File: src/rtl/flip_flop_bank.sv
// flip_flop_bank: a WIDTH-bit register bank with per-cycle mode select.
// Each cycle the bank can hold, load, toggle by mask, act as JK flip-flops,
// shift serially in either direction, or rotate.
// It also has a synchronous preset, a clock enable, a registered serial output
// and a one-cycle pulse that reports a change of state.
// The asynchronous clear drives the state to RESET_VAL and keeps it there
// while clear is asserted.
module flip_flop_bank #(
    parameter int               WIDTH      = 8,
    parameter logic [WIDTH-1:0] RESET_VAL  = '0,
    parameter logic [WIDTH-1:0] PRESET_VAL = '1
) (
    input  logic             clk,
    input  logic             clear,
    input  logic             preset,
    input  logic             en,
    input  logic [2:0]       mode,
    input  logic [WIDTH-1:0] d,
    input  logic [WIDTH-1:0] k,
    input  logic             ser_in,
    output logic [WIDTH-1:0] q,
    output logic [WIDTH-1:0] q_bar,
    output logic             ser_out,
    output logic             toggled
);

    typedef enum logic [2:0] {
        MODE_HOLD = 3'b000,
        MODE_LOAD = 3'b001,
        MODE_TOG  = 3'b010,
        MODE_JK   = 3'b011,
        MODE_SHL  = 3'b100,
        MODE_SHR  = 3'b101,
        MODE_ROL  = 3'b110,
        MODE_ROR  = 3'b111
    } mode_t;

    mode_t            op;
    logic [WIDTH-1:0] next_q;
    logic             next_ser;
    logic [WIDTH-1:0] jk_q;

    assign op    = mode_t'(mode);
    assign q_bar = ~q;

    // JK result, evaluated per bit: 00 hold, 10 set, 01 reset, 11 toggle
    always_comb begin
        jk_q = q;
        for (int i = 0; i < WIDTH; i++) begin
            case ({d[i], k[i]})
                2'b00:   jk_q[i] = q[i];
                2'b10:   jk_q[i] = 1'b1;
                2'b01:   jk_q[i] = 1'b0;
                default: jk_q[i] = ~q[i];
            endcase
        end
    end

    // Next-state selection: preset overrides the enable, and the enable gates every mode
    always_comb begin
        next_q   = q;
        next_ser = ser_out;
        if (preset) begin
            next_q = PRESET_VAL;
        end else if (en) begin
            case (op)
                MODE_HOLD: next_q = q;
                MODE_LOAD: next_q = d;
                MODE_TOG:  next_q = q ^ d;
                MODE_JK:   next_q = jk_q;
                MODE_SHL: begin
                    next_q   = {q[WIDTH-2:0], ser_in};
                    next_ser = q[WIDTH-1];
                end
                MODE_SHR: begin
                    next_q   = {ser_in, q[WIDTH-1:1]};
                    next_ser = q[0];
                end
                MODE_ROL: begin
                    next_q   = {q[WIDTH-2:0], q[WIDTH-1]};
                    next_ser = q[WIDTH-1];
                end
                MODE_ROR: begin
                    next_q   = {q[0], q[WIDTH-1:1]};
                    next_ser = q[0];
                end
                default: begin
                    next_q   = q;
                    next_ser = ser_out;
                end
            endcase
        end
    end

    // State registers. toggled compares the incoming value with the present one,
    // so a preset or load that leaves q unchanged does not produce a pulse.
    always_ff @(posedge clk or posedge clear) begin
        if (clear) begin
            q       <= RESET_VAL;
            ser_out <= 1'b0;
            toggled <= 1'b0;
        end else begin
            q       <= next_q;
            ser_out <= next_ser;
            toggled <= (next_q != q);
        end
    end

endmodule

File: config.mk
export PLATFORM = asap7
export DESIGN_NAME = flip_flop_bank
export DESIGN_NICKNAME = d
export VERILOG_FILES = /design/src/rtl/flip_flop_bank.sv
export SDC_FILE = /design/constraint.sdc
export NUM_CORES = 1
export LEC_CHECK = 0
export BUFFER_PORTS_ARGS = -buffer_cell BUFx2_ASAP7_75t_R
export CAP_MARGIN = 30
export CORE_ASPECT_RATIO = 1.5
export CORE_MARGIN = 1.2
export CORE_UTILIZATION = 38
export CORNER = TC
export CTS_BUF_LIST = BUFx4_ASAP7_75t_R BUFx8_ASAP7_75t_R
export DETAILED_ROUTE_END_ITERATION = 16
export PLACE_DENSITY = 0.73
export REMOVE_ABC_BUFFERS = 1
export SLEW_MARGIN = 5
export SYNTH_ARGS = -nofsm -noshare
export SYNTH_HDL_FRONTEND = slang
export SYNTH_SLANG_ARGS = --single-unit
export TNS_END_PERCENT = 5
File: constraint.sdc
# times in ps, capacitances in fF
create_clock -name clk -period 313 [get_ports clk]
set_input_delay 0 -clock clk [delete_from_list [all_inputs] [get_ports clk]]
set_output_delay 0 -clock clk [all_outputs]
set_load 1 [all_outputs]
File: asap7_excerpts/config.mk
# Excerpt of asap7/config.mk
# The design's config.mk overrides what is set with ?=.
export DONT_USE_CELLS          = *x1p*_ASAP7* *xp*_ASAP7*
export DONT_USE_CELLS          += SDF* ICG*
export IO_PLACER_H             ?= M4
export IO_PLACER_V             ?= M5
export PLACE_DENSITY ?= 0.60
export MIN_ROUTING_LAYER       ?= M2
export MIN_CLK_ROUTING_LAYER   ?= M4
export MAX_ROUTING_LAYER       ?= M7
File: asap7_excerpts/tech.lef
# Excerpt of asap7/lef/asap7_tech_1x_201209.lef
LAYER M1
  TYPE ROUTING ;
  DIRECTION VERTICAL ;
  PITCH 0.036 ;
  WIDTH 0.018 ;
END M1
LAYER M2
  TYPE ROUTING ;
  DIRECTION HORIZONTAL ;
  WIDTH 0.018 ;
  PITCH 0.045 0.036 ;
END M2
LAYER M3
  TYPE ROUTING ;
  DIRECTION VERTICAL ;
  PITCH 0.036 ;
  WIDTH 0.018 ;
END M3
LAYER M4
  TYPE ROUTING ;
  DIRECTION HORIZONTAL ;
  PITCH 0.048 ;
  WIDTH 0.024 ;
END M4
LAYER M5
  TYPE ROUTING ;
  DIRECTION VERTICAL ;
  PITCH 0.048 ;
  WIDTH 0.024 ;
END M5
LAYER M6
  TYPE ROUTING ;
  DIRECTION HORIZONTAL ;
  PITCH 0.064 ;
  WIDTH 0.032 ;
END M6
LAYER M7
  TYPE ROUTING ;
  DIRECTION VERTICAL ;
  PITCH 0.064 ;
  WIDTH 0.032 ;
  TYPE ROUTING ;
  DIRECTION VERTICAL ;
END M7
# Excerpt of asap7/lef/asap7sc7p5t_28_R_1x_220121a.lef
SITE asap7sc7p5t
  CLASS CORE ;
  SIZE 0.054 BY 0.270 ;
END asap7sc7p5t
File: asap7_excerpts/setRC.tcl
# Excerpt of asap7/setRC.tcl
# Resistance in kohm and capacitance in fF, per um of wire. Final timing uses extracted values instead.
set_layer_rc -layer M2 -resistance 4.62311E-02 -capacitance 1.84542E-01
set_layer_rc -layer M3 -resistance 3.63251E-02 -capacitance 1.53955E-01
set_layer_rc -layer M4 -resistance 2.03083E-02 -capacitance 1.89434E-01
set_layer_rc -layer M5 -resistance 1.93005E-02 -capacitance 1.71593E-01
set_layer_rc -layer M6 -resistance 1.18619E-02 -capacitance 1.76146E-01
set_layer_rc -layer M7 -resistance 1.25311E-02 -capacitance 1.47030E-01
set_wire_rc -signal -resistance 3.23151E-02 -capacitance 1.73323E-01
set_wire_rc -clock -resistance 5.13971E-02 -capacitance 1.44549E-01
File: asap7_excerpts/cells.lib
/* Excerpt of the cell library that the flow read, with its values unchanged. Cells: for some kinds
   of gate, the type with the most total area after synthesis (run 1). It also covers part of the
   worst setup path after synthesis (run 1). Some of that path's arcs have their delay table, with
   only the index points near the path's slews and loads. Of an arc's conditions, only those that
   set its delay on the path are kept. Units and nominal conditions, the same in each file, are
   given once. Other cells, attributes and tables are omitted. */
/* asap7/lib/NLDM/asap7sc7p5t_AO_RVT_TT_nldm_211120.lib.gz */
library (asap7sc7p5t_AO_RVT_TT_nldm_211120) {
  delay_model : table_lookup;
  capacitive_load_unit (1,ff);
  leakage_power_unit : "1pW";
  time_unit : "1ps";
  voltage_unit : "1V";
  nom_temperature : 25;
  nom_voltage : 0.7;
  operating_conditions (PVT_0P7V_25C) {
    process : 1;
    temperature : 25;
    voltage : 0.7;
  }
  cell (AO21x1_ASAP7_75t_R) {
    area : 0.08748;
    leakage_power () {
      value : 121.333;
    }
    pin (Y) {
      direction : output;
      function : "(A1 * A2) + (B)";
    }
    pin (A1) {
      direction : input;
      capacitance : 0.556025;
      rise_capacitance : 0.556025;
      fall_capacitance : 0.547479;
    }
    pin (A2) {
      direction : input;
      capacitance : 0.57002;
      rise_capacitance : 0.57002;
      fall_capacitance : 0.56961;
    }
    pin (B) {
      direction : input;
      capacitance : 0.570737;
      rise_capacitance : 0.56451;
      fall_capacitance : 0.570737;
    }
  }
}
/* asap7/lib/NLDM/asap7sc7p5t_INVBUF_RVT_TT_nldm_220122.lib.gz */
library (asap7sc7p5t_INVBUF_RVT_TT_nldm_211120) {
  lu_table_template (delay_template_7x7_x1) {
    variable_1 : input_net_transition;
    variable_2 : total_output_net_capacitance;
  }
  cell (INVx1_ASAP7_75t_R) {
    area : 0.04374;
    pin (Y) {
      direction : output;
      function : "!A";
      timing () {
        related_pin : "A";
        timing_sense : negative_unate;
        timing_type : combinational;
        cell_fall (delay_template_7x7_x1) {
          index_1 ("40, 80, 160");
          index_2 ("2.88, 5.76, 11.52");
          values ( \
            "24.5832, 35.049, 53.655", \
            "33.1966, 47.1425, 68.0362", \
            "44.3655, 63.7283, 92.1292" \
          );
        }
      }
    }
    pin (A) {
      direction : input;
      capacitance : 0.619928;
      rise_capacitance : 0.619928;
      fall_capacitance : 0.619647;
    }
  }
}
/* asap7/lib/NLDM/asap7sc7p5t_OA_RVT_TT_nldm_211120.lib.gz */
library (asap7sc7p5t_OA_RVT_TT_nldm_211120) {
  lu_table_template (delay_template_7x7_x1) {
    variable_1 : input_net_transition;
    variable_2 : total_output_net_capacitance;
  }
  cell (OA211x2_ASAP7_75t_R) {
    area : 0.11664;
    pin (Y) {
      direction : output;
      function : "(A1 * B * C) + (A2 * B * C)";
      timing () {
        related_pin : "C";
        timing_sense : positive_unate;
        timing_type : combinational;
        when : "(A1 * A2 * B)";
        cell_fall (delay_template_7x7_x1) {
          index_1 ("20, 40");
          index_2 ("1.44, 2.88, 5.76");
          values ( \
            "42.104, 46.1781, 52.5883", \
            "49.774, 53.8421, 60.2916" \
          );
        }
      }
    }
    pin (A1) {
      direction : input;
      capacitance : 0.488092;
      rise_capacitance : 0.483123;
      fall_capacitance : 0.488092;
    }
    pin (A2) {
      direction : input;
      capacitance : 0.516908;
      rise_capacitance : 0.516651;
      fall_capacitance : 0.516908;
    }
    pin (B) {
      direction : input;
      capacitance : 0.393812;
      rise_capacitance : 0.393812;
      fall_capacitance : 0.387549;
    }
    pin (C) {
      direction : input;
      capacitance : 0.404454;
      rise_capacitance : 0.404454;
      fall_capacitance : 0.395856;
    }
  }
  cell (OA21x2_ASAP7_75t_R) {
    area : 0.10206;
    leakage_power () {
      value : 177.822;
    }
    pin (Y) {
      direction : output;
      function : "(A1 * B) + (A2 * B)";
    }
    pin (A1) {
      direction : input;
      capacitance : 0.554684;
      rise_capacitance : 0.547145;
      fall_capacitance : 0.554684;
    }
    pin (A2) {
      direction : input;
      capacitance : 0.584891;
      rise_capacitance : 0.583924;
      fall_capacitance : 0.584891;
    }
    pin (B) {
      direction : input;
      capacitance : 0.572654;
      rise_capacitance : 0.572654;
      fall_capacitance : 0.565111;
    }
  }
}
/* asap7/lib/NLDM/asap7sc7p5t_SEQ_RVT_TT_nldm_220123.lib */
library (asap7sc7p5t_SEQ_RVT_TT_nldm_220123) {
  lu_table_template (delay_template_7x7) {
    variable_1 : input_net_transition;
    variable_2 : total_output_net_capacitance;
  }
  cell (DFFASRHQNx1_ASAP7_75t_R) {
    area : 0.37908;
    leakage_power () {
      value : 288.555;
    }
    pin (QN) {
      direction : output;
      function : "IQN";
      timing () {
        related_pin : "CLK";
        timing_sense : non_unate;
        timing_type : rising_edge;
        cell_rise (delay_template_7x7) {
          index_1 ("5, 10, 20");
          index_2 ("2.88, 5.76");
          values ( \
            "65.0016, 79.1087", \
            "66.7304, 80.8384", \
            "70.0939, 84.197" \
          );
        }
      }
    }
    pin (CLK) {
      direction : input;
      capacitance : 0.462899;
      rise_capacitance : 0.462899;
      fall_capacitance : 0.461096;
    }
    pin (D) {
      direction : input;
      capacitance : 0.561679;
      rise_capacitance : 0.561679;
      fall_capacitance : 0.558755;
    }
    pin (RESETN) {
      direction : input;
      capacitance : 0.73979;
      rise_capacitance : 0.73979;
      fall_capacitance : 0.737324;
    }
    pin (SETN) {
      direction : input;
      capacitance : 1.07945;
      rise_capacitance : 1.07724;
      fall_capacitance : 1.07945;
    }
    ff (IQN,IQNN) {
      clear : "!SETN";
      clocked_on : "CLK";
      next_state : "!D";
      preset : "!RESETN";
    }
  }
}
/* asap7/lib/NLDM/asap7sc7p5t_SIMPLE_RVT_TT_nldm_211120.lib.gz */
library (asap7sc7p5t_SIMPLE_RVT_TT_nldm_211120) {
  lu_table_template (delay_template_7x7_x1) {
    variable_1 : input_net_transition;
    variable_2 : total_output_net_capacitance;
  }
  cell (AND2x2_ASAP7_75t_R) {
    area : 0.08748;
    leakage_power () {
      value : 149.786;
    }
    pin (Y) {
      direction : output;
      function : "(A * B)";
    }
    pin (A) {
      direction : input;
      capacitance : 0.483326;
      rise_capacitance : 0.483326;
      fall_capacitance : 0.470103;
    }
    pin (B) {
      direction : input;
      capacitance : 0.526322;
      rise_capacitance : 0.526025;
      fall_capacitance : 0.526322;
    }
  }
  cell (AND5x2_ASAP7_75t_R) {
    area : 0.2916;
    pin (Y) {
      direction : output;
      function : "(A * B * C * D * E)";
      timing () {
        related_pin : "B";
        timing_sense : positive_unate;
        timing_type : combinational;
        cell_fall (delay_template_7x7_x1) {
          index_1 ("5, 10, 20");
          index_2 ("5.76, 11.52");
          values ( \
            "30.6615, 40.4233", \
            "32.367, 42.1364", \
            "36.0933, 45.8721" \
          );
        }
      }
    }
    pin (A) {
      direction : input;
      capacitance : 0.997415;
      rise_capacitance : 0.99156;
      fall_capacitance : 0.997415;
    }
    pin (B) {
      direction : input;
      capacitance : 0.948971;
      rise_capacitance : 0.948971;
      fall_capacitance : 0.914831;
    }
    pin (C) {
      direction : input;
      capacitance : 0.977818;
      rise_capacitance : 0.977818;
      fall_capacitance : 0.94302;
    }
    pin (D) {
      direction : input;
      capacitance : 0.947618;
      rise_capacitance : 0.947618;
      fall_capacitance : 0.90668;
    }
    pin (E) {
      direction : input;
      capacitance : 0.934934;
      rise_capacitance : 0.934934;
      fall_capacitance : 0.895598;
    }
  }
  cell (NAND2x1_ASAP7_75t_R) {
    area : 0.08748;
    leakage_power () {
      value : 91.2355;
    }
    pin (Y) {
      direction : output;
      function : "(!A) + (!B)";
    }
    pin (A) {
      direction : input;
      capacitance : 0.990183;
      rise_capacitance : 0.990183;
      fall_capacitance : 0.953971;
    }
    pin (B) {
      direction : input;
      capacitance : 0.990331;
      rise_capacitance : 0.988843;
      fall_capacitance : 0.990331;
    }
  }
  cell (OR3x1_ASAP7_75t_R) {
    area : 0.08748;
    pin (Y) {
      direction : output;
      function : "(A) + (B) + (C)";
      timing () {
        related_pin : "C";
        timing_sense : positive_unate;
        timing_type : combinational;
        cell_fall (delay_template_7x7_x1) {
          index_1 ("5, 10");
          index_2 ("0.72, 1.44, 2.88, 5.76");
          values ( \
            "27.9606, 31.5357, 37.4773, 47.77", \
            "29.074, 32.6708, 38.621, 48.8835" \
          );
        }
      }
    }
    pin (A) {
      direction : input;
      capacitance : 0.591509;
      rise_capacitance : 0.591509;
      fall_capacitance : 0.589412;
    }
    pin (B) {
      direction : input;
      capacitance : 0.553062;
      rise_capacitance : 0.541743;
      fall_capacitance : 0.553062;
    }
    pin (C) {
      direction : input;
      capacitance : 0.553348;
      rise_capacitance : 0.540973;
      fall_capacitance : 0.553348;
    }
  }
}
== Word-level counts from Yosys, hierarchy flattened ==
Index checks and enable logic that the tools add are counted.

* Equal/unequal tests: 24
* Multiplexer cells: 12
* Order comparisons: 0
* Bitwise operators: 11
* Reduce and logical (&&, ||, !) cells: 13
* Multipliers: 0
* $add $sub $neg: 0
* Divide/modulo/power cells: 0
* Shift operators: 0

{| class="wikitable"
|+ Operators with widths
! operator !! number
|-
| case mux 8 bit (8 select lines) || 1
|-
| case mux 1 bit (3 select lines) || 8
|-
| equality test 2 x 1 -> 1 bit, second input constant || 8
|-
| equality test 2 bit, second input constant || 8
|-
| zero test 2 bit || 8
|-
| two-way mux 8 bit || 2
|-
| equality test 3 bit, second input constant || 4
|-
| inverter 1 bit || 9
|-
| != test 8 bit || 1
|-
| inverter 8 bit || 1
|-
| XOR 8 bit || 1
|-
| equality test 3 x 2 -> 1 bit, second input constant || 2
|-
| OR reduction 2 bit || 2
|-
| equality test 3 x 1 -> 1 bit, second input constant || 1
|-
| zero test 3 bit || 1
|-
| AND reduction 3 bit || 1
|-
| case mux 1 bit (2 select lines) || 1
|-
| nonzero test 2 bit || 1
|}

* Logic and storage cells: 63
* Memories: 0
* Output and inout port bits: 18
* Memory bits (writable): 0
* Bits in read-only memories: 0
* Bits in latches: 0
* Register bits: 10

== Longest topological paths before layout ==
Gate-level depths: netlist (run 1).

* Word-level depth: 6
* Gate-level depth with buffers: 9
* Gate-level depth less buffers: 7

== Least setup slack after synthesis (run 1) ==
OpenSTA, ideal clock, no wires.

* Path kind: register to register
* From: register q[0]
* To: register toggled
* Required time: 289.7 ps
* Stages on the path, launching flop included: 8
* Path buffers: 0
* Data arrival time: 272.0 ps
* Path slack: 17.7 ps
* Cells stage by stage: DFFASRHQNx1 -> INVx1 -> OA211x2 -> OA21x2 -> OR3x1 -> OR4x1 -> AND5x2 -> OAI21x1

* Word-level cells in the longest chain between the ends: 6

{| class="wikitable"
|+ RTL lines
! what !! RTL line !! source
|-
| start: declaration || 21 || <nowiki>output logic [WIDTH-1:0] q,</nowiki>
|-
| start signal: assignment || 103 || <nowiki>q <= next_q;</nowiki>
|-
| inverter 1 bit || 54 || <nowiki>default: jk_q[i] = ~q[i];</nowiki>
|-
| case mux 1 bit (3 select lines) || 50 || <nowiki>case ({d[i], k[i]})</nowiki>
|-
| case mux 8 bit (8 select lines) || 66 || <nowiki>case (op)</nowiki>
|-
| two-way mux 8 bit || 65 || <nowiki>end else if (en) begin</nowiki>
|-
| two-way mux 8 bit || 63 || <nowiki>if (preset) begin</nowiki>
|-
| != test 8 bit (*) || 105 || <nowiki>toggled <= (next_q != q);</nowiki>
|-
| end signal: assignment || 105 ||
|-
| end: declaration || 24 || <nowiki>output logic toggled</nowiki>
|}

Mark *: on every way between the ends. The rest lies on a longest branch, timed or not.
A chain may end at the register's enable or synchronous reset.

== Worst setup path after layout (run 1) ==
* From: register q[2]
* To: register toggled

The elaborated chain is that of the path after synthesis.

== The excerpt's cells in the synthesized netlist (run 1) ==
{| class="wikitable"
|+ Cells by type
! cell type !! number !! total area (µm²)
|-
| DFFASRHQNx1 || 10 || 3.791
|-
| AO21x1 || 23 || 2.012
|-
| NAND2x1 || 19 || 1.662
|-
| AND2x2 || 14 || 1.225
|-
| OA21x2 || 7 || 0.714
|-
| INVx1 || 15 || 0.656
|-
| AND5x2 || 2 || 0.583
|-
| OA211x2 || 5 || 0.583
|-
| OR3x1 || 5 || 0.437
|-
| other types (24) || 72 || 7.727
|-
| all cells || 172 || 19.391
|}

== Slew, load and delay along the worst setup path after synthesis (run 1) ==
OpenSTA, ideal clock, no wires.

* Path kind: register to register
* Launch clock arrival: 0.0 ps

{| class="wikitable"
|+ Arc by arc
! cell type !! pins !! edges !! input transition (ps) !! fanout !! load (fF) !! cell delay (ps) !! arrival at the output (ps)
|-
| DFFASRHQNx1 || CLK->QN || rise->rise || 0.0 || 6 || 3.67 || 67.1 || 67.1
|-
| INVx1 || A->Y || rise->fall || 45.9 || 6 || 3.58 || 28.5 || 95.6
|-
| OA211x2 || C->Y || fall->fall || 33.3 || 1 || 0.58 || 44.8 || 140.4
|-
| OA21x2 || A2->Y || fall->fall || 12.7 || 1 || 0.55 || 23.8 || 164.2
|-
| OR3x1 || C->Y || fall->fall || 8.4 || 3 || 1.65 || 33.2 || 197.4
|-
| OR4x1 || D->Y || fall->fall || 18.2 || 1 || 0.91 || 40.3 || 237.7
|-
| AND5x2 || B->Y || fall->fall || 15.8 || 1 || 1.25 || 26.9 || 264.6
|-
| OAI21x1 || B->Y || fall->rise || 10.6 || 1 || 0.56 || 7.4 || 272.0
|}

* Data arrival time: 272.0 ps
* Required time: 289.7 ps
* Path slack: 17.7 ps

==> results of run 1 <==
[worst max path at each step]
stage,to,slack [ps],depth (start not counted)
2_1_floorplan,toggled$_DFF_PP0_,13,7
6_report,toggled$_DFF_PP0_,19,7
3_5_place_dp,toggled$_DFF_PP0_,18,7
5_1_grt,toggled$_DFF_PP0_,12,7
4_1_cts,toggled$_DFF_PP0_,21,7
3_3_place_gp,toggled$_DFF_PP0_,23,7
[final cells by class]
cell class                 count  area, um2
clock buffer                   3     0.3062
multi-input combinational    131      13.57
tap                           62      1.808
fill                         276      23.50
sequential                    10      3.791
timing repair buffer          53      4.053
inverter                      19     0.8894
tie                           10     0.4374
[state kept, by name, indices dropped and copies added (netlist names)]
name     flops
q            8
ser_out      1
toggled      1
[through the flow]
stage / setup slack [ps] / util / power (W) / instance area (um2)
floorplan: 12.86 / - / 0.00009652 / 18.69
global placement: 22.87 / 0.5032 / 0.0001228 / 24.33
detailed placement: 18.41 / 0.5032 / 0.0001233 / 24.33
CTS: 21.25 / 0.5140 / 0.0001538 / 24.86
global route: 11.81 / 0.5140 / 0.0001594 / 24.86
finish: 18.62 / 0.5140 / 0.0001543 / 24.86
[Yosys cell counts (all sizes together)]
master      n  share of area
AO21       23           0.10
INV        19          0.046
NAND2      19          0.086
AND2       15          0.071
AND3       13          0.059
BUF        11          0.056
DFFASRHQN  10           0.20
OA21        7          0.037
AND4        6          0.032
OR3         6          0.028
AOI21       5          0.030
OA211       5          0.030
OAI21       5          0.030
NOR2        4          0.018
XNOR2       4          0.033
OR4         3          0.016
OR5         3          0.018
AND5        2          0.030
AO221       2          0.015
AO22        2          0.014
NOR3        2          0.017
AO32        1         0.0060
AO33        1         0.0075
AOI211      1         0.0090
OA33        1         0.0075
OR2         1         0.0045
TIEHI       1         0.0023
[tightest hold or removal path: stages]
cell and delay (ps):
BUFx2 23, AO21x1 23, AO21x1 19
[per-layer routing]
metal / GRT usage / vias up / routed length, um
M1: - / 710 / -
M2: 0.1366 / 1005 / 175
M3: 0.1475 / 105 / 266
M4: 0.01625 / 24 / 41
M5: 0.02889 / 0 / 28
M6: 0 / 0 / 0
M7: 0 / - / 0
[logic make-up after synthesis]
group	Yosys count	share of synthesized area
xor+xnor	4	0.03308
simple gates	74	0.3774
other cells	1	0.002256
buf+inv	30	0.1023
compound gates	53	0.2895
flops	10	0.1955
[report_power, final]
| group | total (W) | internal (W) | switching (W) |
|---|---|---|---|
| sequential | 0.0000432 | 0.0000387 | 0.00000457 |
| combinational | 0.0000800 | 0.0000408 | 0.0000392 |
| clock | 0.0000311 | 0.0000173 | 0.0000138 |
==> run metrics, run 1 <==
CP Class reg -> reg; #FFs+latches synth 10; placeable core area 48.36 um2; Num CTS Buffers 3; Hold WC Path Type in -> reg; status finished clean; global-route wire length before repair 798 um; R2R Path End toggled$_DFF_PP0_; fin crit period between 200 and 300 ps; max-slew violations 0; maximum vdd drop 3.115 mV; maxcap violations 0; sequential area share after synthesis 0.1955; Final GP Congestion 0.4999; CP required between 300 and 400 ps; Final ANT Viol Nets 0; Overall Global Routing Usage 0.06827; Critical Path End Type register; Hold Worst Slack 4.382 ps; FF-to-FF setup slack 19 ps; Hold Fails Final Rpt 0; I/O Buffers 41; grt total ovfl 0; Mapped Cells 172; Setup crit start kind register; Critical Path AT 326 ps; final net count 252; Fmax 3397 MHz; Critical Path Fanout Max 8; drt pass-1 iters 3; Worst Hold End q[4]$_DFF_PP0_; Tcrit/Tclk final 0.9405; Setup Fix Bufs, Post-CTS 0; per-cell routed wire length about 1.8 um; depth of the CTS H-tree 1; Buf+Inv Stages, Crit Path 1; via count 1844; worst-case clock buffer depth 2; commonest non-fill, non-tap cell in the layout BUFx2; die area 91.77 um2; worst path cell trace INVx2 -> AND3x1 -> AO21x1 -> OR5x1 -> OA211x2 -> AND5x2 -> OAI21x1; die width 8.232 um; Setup Total Neg Slack 0 ps; R2R depth 7; Worst path max stage delay 75 ps; Final setup viols 0; Initial Utilization 0.4010; clk root buf BUFx4; placed instance count 282; worst skew pair latency between 40 and 50 ps; drt total wl 512 um; Setup Skew roughly 1.5 ps; synthesized area 19.39 um2; total clock sinks 10; Worst R2R Start q[2]$_DFF_PP0_; number of diodes 0; Hold Crit Start en; Tightest Pin Transition 92.64 ps; standard-cell rows 31; delay-heaviest family, CP simple AND/OR/NAND/NOR gates; Unique masters post-synth 33; drt drc 0; CP startpoint q[2]$_DFF_PP0_; CP max stage cell DFFASRHQNx1; leak pwr 18.46 nW; number of global-route vias before repair between 1500 and 2000; PD cells 6207 nW/um2; detailed placement HPWL 413.4 um; Post-Layout Cell Count 288; cell depth of the worst hold path 3; Ports 42; post-CTS sizing 0; Syn Area/Cell between 0.1 and 0.15 um2; area grow syn2layout 28.20%; synth warn 1; clk slew on worst S/H paths 15 ps; CTS Hold Bufs 3; DR iter-0 viols 81; worst rel slew slack 0.7105; via/cell ratio between 6 and 7; pin count of the biggest net entering global routing 17; die height 11.15 um; share of layout cells above drive strength 1 0.4292; RSZ-0062 raised after global routing false; CTS tree done; commonest cells after routing, fill and taps aside BUFx2 (44), AO21x1 (23), NAND2x1 (19)
No activity file was read; power rests on OpenSTA's default activity.
==> run 2, diff against run 1 <==
- CELL_PAD_IN_SITES_DETAIL_PLACEMENT: default -> 1
- CELL_PAD_IN_SITES_GLOBAL_PLACEMENT: default -> 2
- CORE_ASPECT_RATIO: 1.5 -> 0.8
- CORE_UTILIZATION: 38 -> 33
- PLACE_DENSITY: 0.73 -> 0.94
==> run 2 against run 1 <==
  * Combinational power rose by 0.6%
  * Sequential cell count did not move
  * Design area fell by 1.9%
  * Largest cell class unchanged
  * Highest routed layer unchanged
==> run metrics, run 2 (synthesis gave the netlist of run 1 again) <==
area of the multi-input gates roughly 14 um2; Num CTS Buffers 3; PD cells 6334 nW/um2; Initial Utilization 0.3530; Critical Path AT roughly 330 ps; die height around 9.3 um; CTS tree done; share of layout cells above drive strength 1 0.4292; CP required approximately 340 ps; Setup crit start kind register; Fillers approximately 420; Setup Skew 2.163 ps; Overall Global Routing Usage 0.06884; CP startpoint q[2]$_DFF_PP0_; R2R Path End toggled$_DFF_PP0_; Worst R2R Start q[2]$_DFF_PP0_; Largest regs q x8, ser_out x1, toggled x1; Critical Path Fanout Max 8; maxcap violations 0; clk slew on worst S/H paths 16 ps; die area 101.5 um2; clk root buf BUFx4; FF-to-FF setup slack 15 ps; pin count of the biggest net entering global routing 15; Hold Fails Final Rpt 0; worst skew pair latency ~48 ps; placeable core area 54.94 um2; max-slew violations 0; leak pwr 18.37 nW; Setup Fix Bufs, Post-CTS 0; RSZ-0062 raised after global routing false; maximum vdd drop approximately 1.2 mV; drt pass-1 iters 4; post-CTS sizing 0; I/O Buffers 41; Ports 42; Fmax 3354 MHz; Setup Total Neg Slack 0 ps; max reg flops 8; grt total ovfl 0; Post-Layout Cell Count 274; WL M3 253 um; worst-case clock buffer depth 2; Critical Path End Type register; register area 3.791 um2; drt total wl 573 um; via count ~1900; detailed placement HPWL 457.9 um; Final GP Congestion ~0.55; critical path endpoint toggled$_DFF_PP0_; Hold WC Path Type in -> reg; number of global-route vias before repair ~1800; DRT M2 WL 241 um; CP Class reg -> reg; final net count 252; total clock sinks 10; Top reg by flops q; standard-cell rows 24; Final ANT Viol Nets 0; placed instance count roughly 270; commonest non-fill, non-tap cell in the layout BUFx2; via/cell ratio 6.869; R2R depth 7; fin crit period 298.2 ps; die width 10.97 um; area grow syn2layout 25.79%; Tcrit/Tclk final 0.9526; Final setup viols 0; routed length on M4 around 55 um; commonest cells after routing, fill and taps aside BUFx2 (44), AO21x1 (23), NAND2x1 (19); Hold Worst Slack 3.759 ps; status finished clean; depth of the CTS H-tree 1; global-route wire length before repair 909 um; number of diodes 0; per-cell routed wire length 2.091 um; worst rel slew slack 0.6875; DR iter-0 viols 42; drt drc 0; Tightest Pin Transition 100.0 ps
run 2: cell count changes in the layout (fill, tap and decap cells not counted):
cell,delta
BUFx6f,-1
BUFx3,+1
run 2: critical path, cell delays in order, from the launching register on:
cell and delay [ps]:
DFFASRHQNx1 76, INVx2 28, AND3x1 24, AO21x1 26, OR5x1 46, OA211x2 39, AND5x2 31, OAI21x1 8
run 2: metal layers:
metal,part of all wire,global-route usage,vias up
M1,-,-,710
M2,0.42,0.1666,1037
M3,0.44,0.1247,110
M4,0.096,0.02301,25
M5,0.038,0.01994,0
M6,0,0,0
M7,0,0,-
run 2: timing repair:
item	4_1_cts	5_1_grt
hold buffers	3	0
hold endpoints to repair	16	0
setup endpoints to repair	0	0
run 2: worst min-delay path by stage:
| stage | from | endpoint | slack, ps | cells after the start |
|---|---|---|---|---|
| 6_report | en | q[3]$_DFF_PP0_ | 4 | 3 |
| 5_1_grt | en | q[3]$_DFF_PP0_ | 4 | 3 |
| 4_1_cts | en | q[3]$_DFF_PP0_ | 4 | 3 |
| 3_5_place_dp | clear | ser_out$_DFFE_PP0P_ | 26 | 2 |
| 3_3_place_gp | clear | q[6]$_DFF_PP0_ | 26 | 2 |
| 2_1_floorplan | clear | q[0]$_DFF_PP0_ | -0.4 | 1 |
run 2: through the flow:
stage / power, W / worst slack, ps / cell area [um2] / util
2_1_floorplan: 0.00009652 / 12.86 / 18.69 / -
3_3_place_gp: 0.0001233 / 23.00 / 23.87 / 0.4344
3_5_place_dp: 0.0001240 / 17.12 / 23.87 / 0.4344
4_1_cts: 0.0001549 / 17.55 / 24.39 / 0.4440
5_1_grt: 0.0001614 / 8.277 / 24.39 / 0.4440
6_report: 0.0001545 / 14.82 / 24.39 / 0.4440
run 2: cell type report:
cell class	count	area share
multi-input combinational	131	0.5565
timing repair buffer	53	0.1638
sequential	10	0.1554
tap	48	0.05738
inverter	19	0.03646
tie	10	0.01793
clock buffer	3	0.01255
run 2: where the power goes:
group / switching, W / internal, W / leakage, nW
combinational: 0.0000399 / 0.0000406 / 16.0
clock: 0.0000134 / 0.0000172 / 0.358
sequential: 0.00000470 / 0.0000387 / 1.99
total: 0.0000580 / 0.0000965 / 18.4
==> run 3, diff against run 2 <==
- ABC_AREA: default -> 1
- MAX_ROUTING_LAYER: default -> M5
- PLACE_DENSITY: 0.94 -> 0.9
==> run 3 against run 2 <==
  * Combinational power is 43% higher
  * Power is 30% higher
  * Largest power group unchanged
  * Non-clock buffer count is 8 higher
  * Highest routed layer unchanged
  * Worst setup slack better by 22 ps
  * Die area is 33% higher
  * Sequential share of layout area is 4.4 points lower
  * Global-route usage is 1.0 points higher
  * Synthesized area is 45% higher
  * Via count is 16% higher
  * Sequential cell count stayed put
  * Register-to-register slack better by 22 ps
  * Clock-buffer cell count is 1 higher
==> run metrics, run 3 <==
cell taking the most area after synthesis NAND2x1; placed instance count 362; die width 12.72 um; via/cell ratio 5.916; CP required about 350 ps; synth warn 1; critical path endpoint toggled$_DFF_PP0_; grt total ovfl 0; pin count of the biggest net entering global routing 13; Fmax 3616 MHz; per-cell routed wire length 1.770 um; Tightest Pin Transition 98.79 ps; Overall Global Routing Usage 0.07928; Final Instance Area 33.96 um2; global-route wire length before repair 1.067 mm; FF-to-FF setup slack 36 ps; Final ANT Viol Nets 0; worst-case clock buffer depth 2; placed cell area 33.18 um2; largest cells by area after synthesis NAND2x1 (18%), DFFASRHQNx1 (13%), NOR2x1 (11%); area grow syn2layout 20.80%; Critical Path End Type register; Final setup viols 0; maximum vdd drop around 1.6 mV; RSZ-0062 raised after global routing false; PD cells 5928 nW/um2; Unique masters post-synth 32; Final GP Congestion 0.5813; die height roughly 11 um; max reg flops 8; Setup Skew 2.097 ps; Async SR Flop Fraction 1.000; final net count 335; top cells by count, synth NAND2x1 (57), NOR2x1 (35), INVx1 (28), OAI21x1 (26); share of layout cells above drive strength 1 0.3194; I/O Buffers 41; Hold Worst Slack 2.705 ps; Ports 42; clk slew on worst S/H paths 17 ps; sequential area share after synthesis 0.1349; worst rel slew slack 0.6913; Hold Fails Final Rpt 0; PnR Total Power around 0.0002 W; Initial Utilization 0.3382; number of global-route vias before repair between 2000 and 2500; placeable core area 83.11 um2; worst skew pair latency 49 ps; clk root buf BUFx4; depth of the CTS H-tree 1; CTS Hold Bufs 4; Setup crit start kind register; Synth Flop Type DFFASRHQNx1; status finished clean; CP Class reg -> reg; max-slew violations 0; Setup Total Neg Slack 0 ps; leak pwr around 25 nW; Largest regs q x8, ser_out x1, toggled x1; die area 135.5 um2; Critical Path Fanout Max 6; Setup Fix Bufs, Post-CTS 0; drt pass-1 iters 2; number of diodes 0; Worst R2R Start q[0]$_DFF_PP0_; detailed placement HPWL 548.7 um; Synth top area share 0.1774; total clock sinks 10; CTS tree done; synthesized area 28.11 um2; Top reg by flops q; standard-cell rows 30; Post-Layout Cell Count 370; maxcap violations 0; drt drc 0; DR iter-0 viols 18; commonest cells after routing, fill and taps aside NAND2x1 (57), BUFx2 (45), NOR2x1 (35); Mapped Cells 249; Critical Path AT 309 ps; fin crit period between 200 and 300 ps; CP startpoint q[0]$_DFF_PP0_; drt total wl ~660 um; commonest non-fill, non-tap cell in the layout NAND2x1; #FFs+latches synth 10; post-CTS sizing 0; Syn Area/Cell 0.1129 um2; Num CTS Buffers 3; R2R Path End toggled$_DFF_PP0_; via count 2189; R2R depth 9; count leader, synth NAND2x1; Hold WC Path Type in -> reg; Tcrit/Tclk final 0.8835
-- run 3: worst max-delay path, stage by stage (launching register included) --
cell         delay [ps]
DFFASRHQNx1          80
BUFx3                32
XNOR2x2              36
NAND2x1              15
NAND3x1              14
OAI21x1              20
AOI21x1              14
OAI21x1              17
NOR2x1               20
NAND2x2              12
-- run 3: where the power goes --
part | switching [W] | internal [W] | total [W]
logic | 0.0000672 | 0.0000476 | 0.000115
clock network | 0.0000155 | 0.0000278 | 0.0000434
registers | 0.00000549 | 0.0000377 | 0.0000431
-- run 3: final cells by class --
cell class,instances,area [um2]
multi-input cells,192,21.05
repair buffers,61,4.739
tie cells,10,0.4374
flip-flops and latches,10,3.791
clock buffers,4,0.4811
fillers,593,49.15
well taps,60,1.750
inverters,33,1.706
-- run 3: kinds of logic after synthesis --
| logic type | after synthesis | synth area share |
|---|---|---|
| other | 1 | 0.001556 |
| DFF | 10 | 0.1349 |
| AOI/OAI and AO/OA | 53 | 0.2184 |
| and+or+nand+nor | 128 | 0.4673 |
| buffers and inverters | 46 | 0.1146 |
| xor gates and xnor gates | 11 | 0.06328 |
-- run 3: per-layer routing --
layer | vias to the layer above | GRT usage | wire [um]
M5 | 0 | 0.01238 | 22
M1 | 891 | - | -
M6 | 0 | - | 0
M3 | 71 | 0.1176 | 298
M7 | - | - | 0
M2 | 1203 | 0.1442 | 298
M4 | 24 | 0.02144 | 35
-- run 3: worst min-delay path by stage --
stage | from | endpoint | cells past startpoint
final | k[2] | q[2]$_DFF_PP0_ | 6
after global routing | k[1] | q[1]$_DFF_PP0_ | 6
after detailed placement | clear | ser_out$_DFFE_PP0P_ | 2
after global placement | clear | q[2]$_DFF_PP0_ | 2
after CTS | d[3] | q[3]$_DFF_PP0_ | 5
after floorplan | clear | q[0]$_DFF_PP0_ | 1
-- run 3: metrics by stage --
stage | utilization | setup slack (ps)
2_1_floorplan | - | 19.08
3_3_place_gp | 0.3993 | 36.15
3_5_place_dp | 0.3993 | 35.70
4_1_cts | 0.4086 | 35.57
5_1_grt | 0.4086 | 24.82
6_report | 0.4086 | 36.47
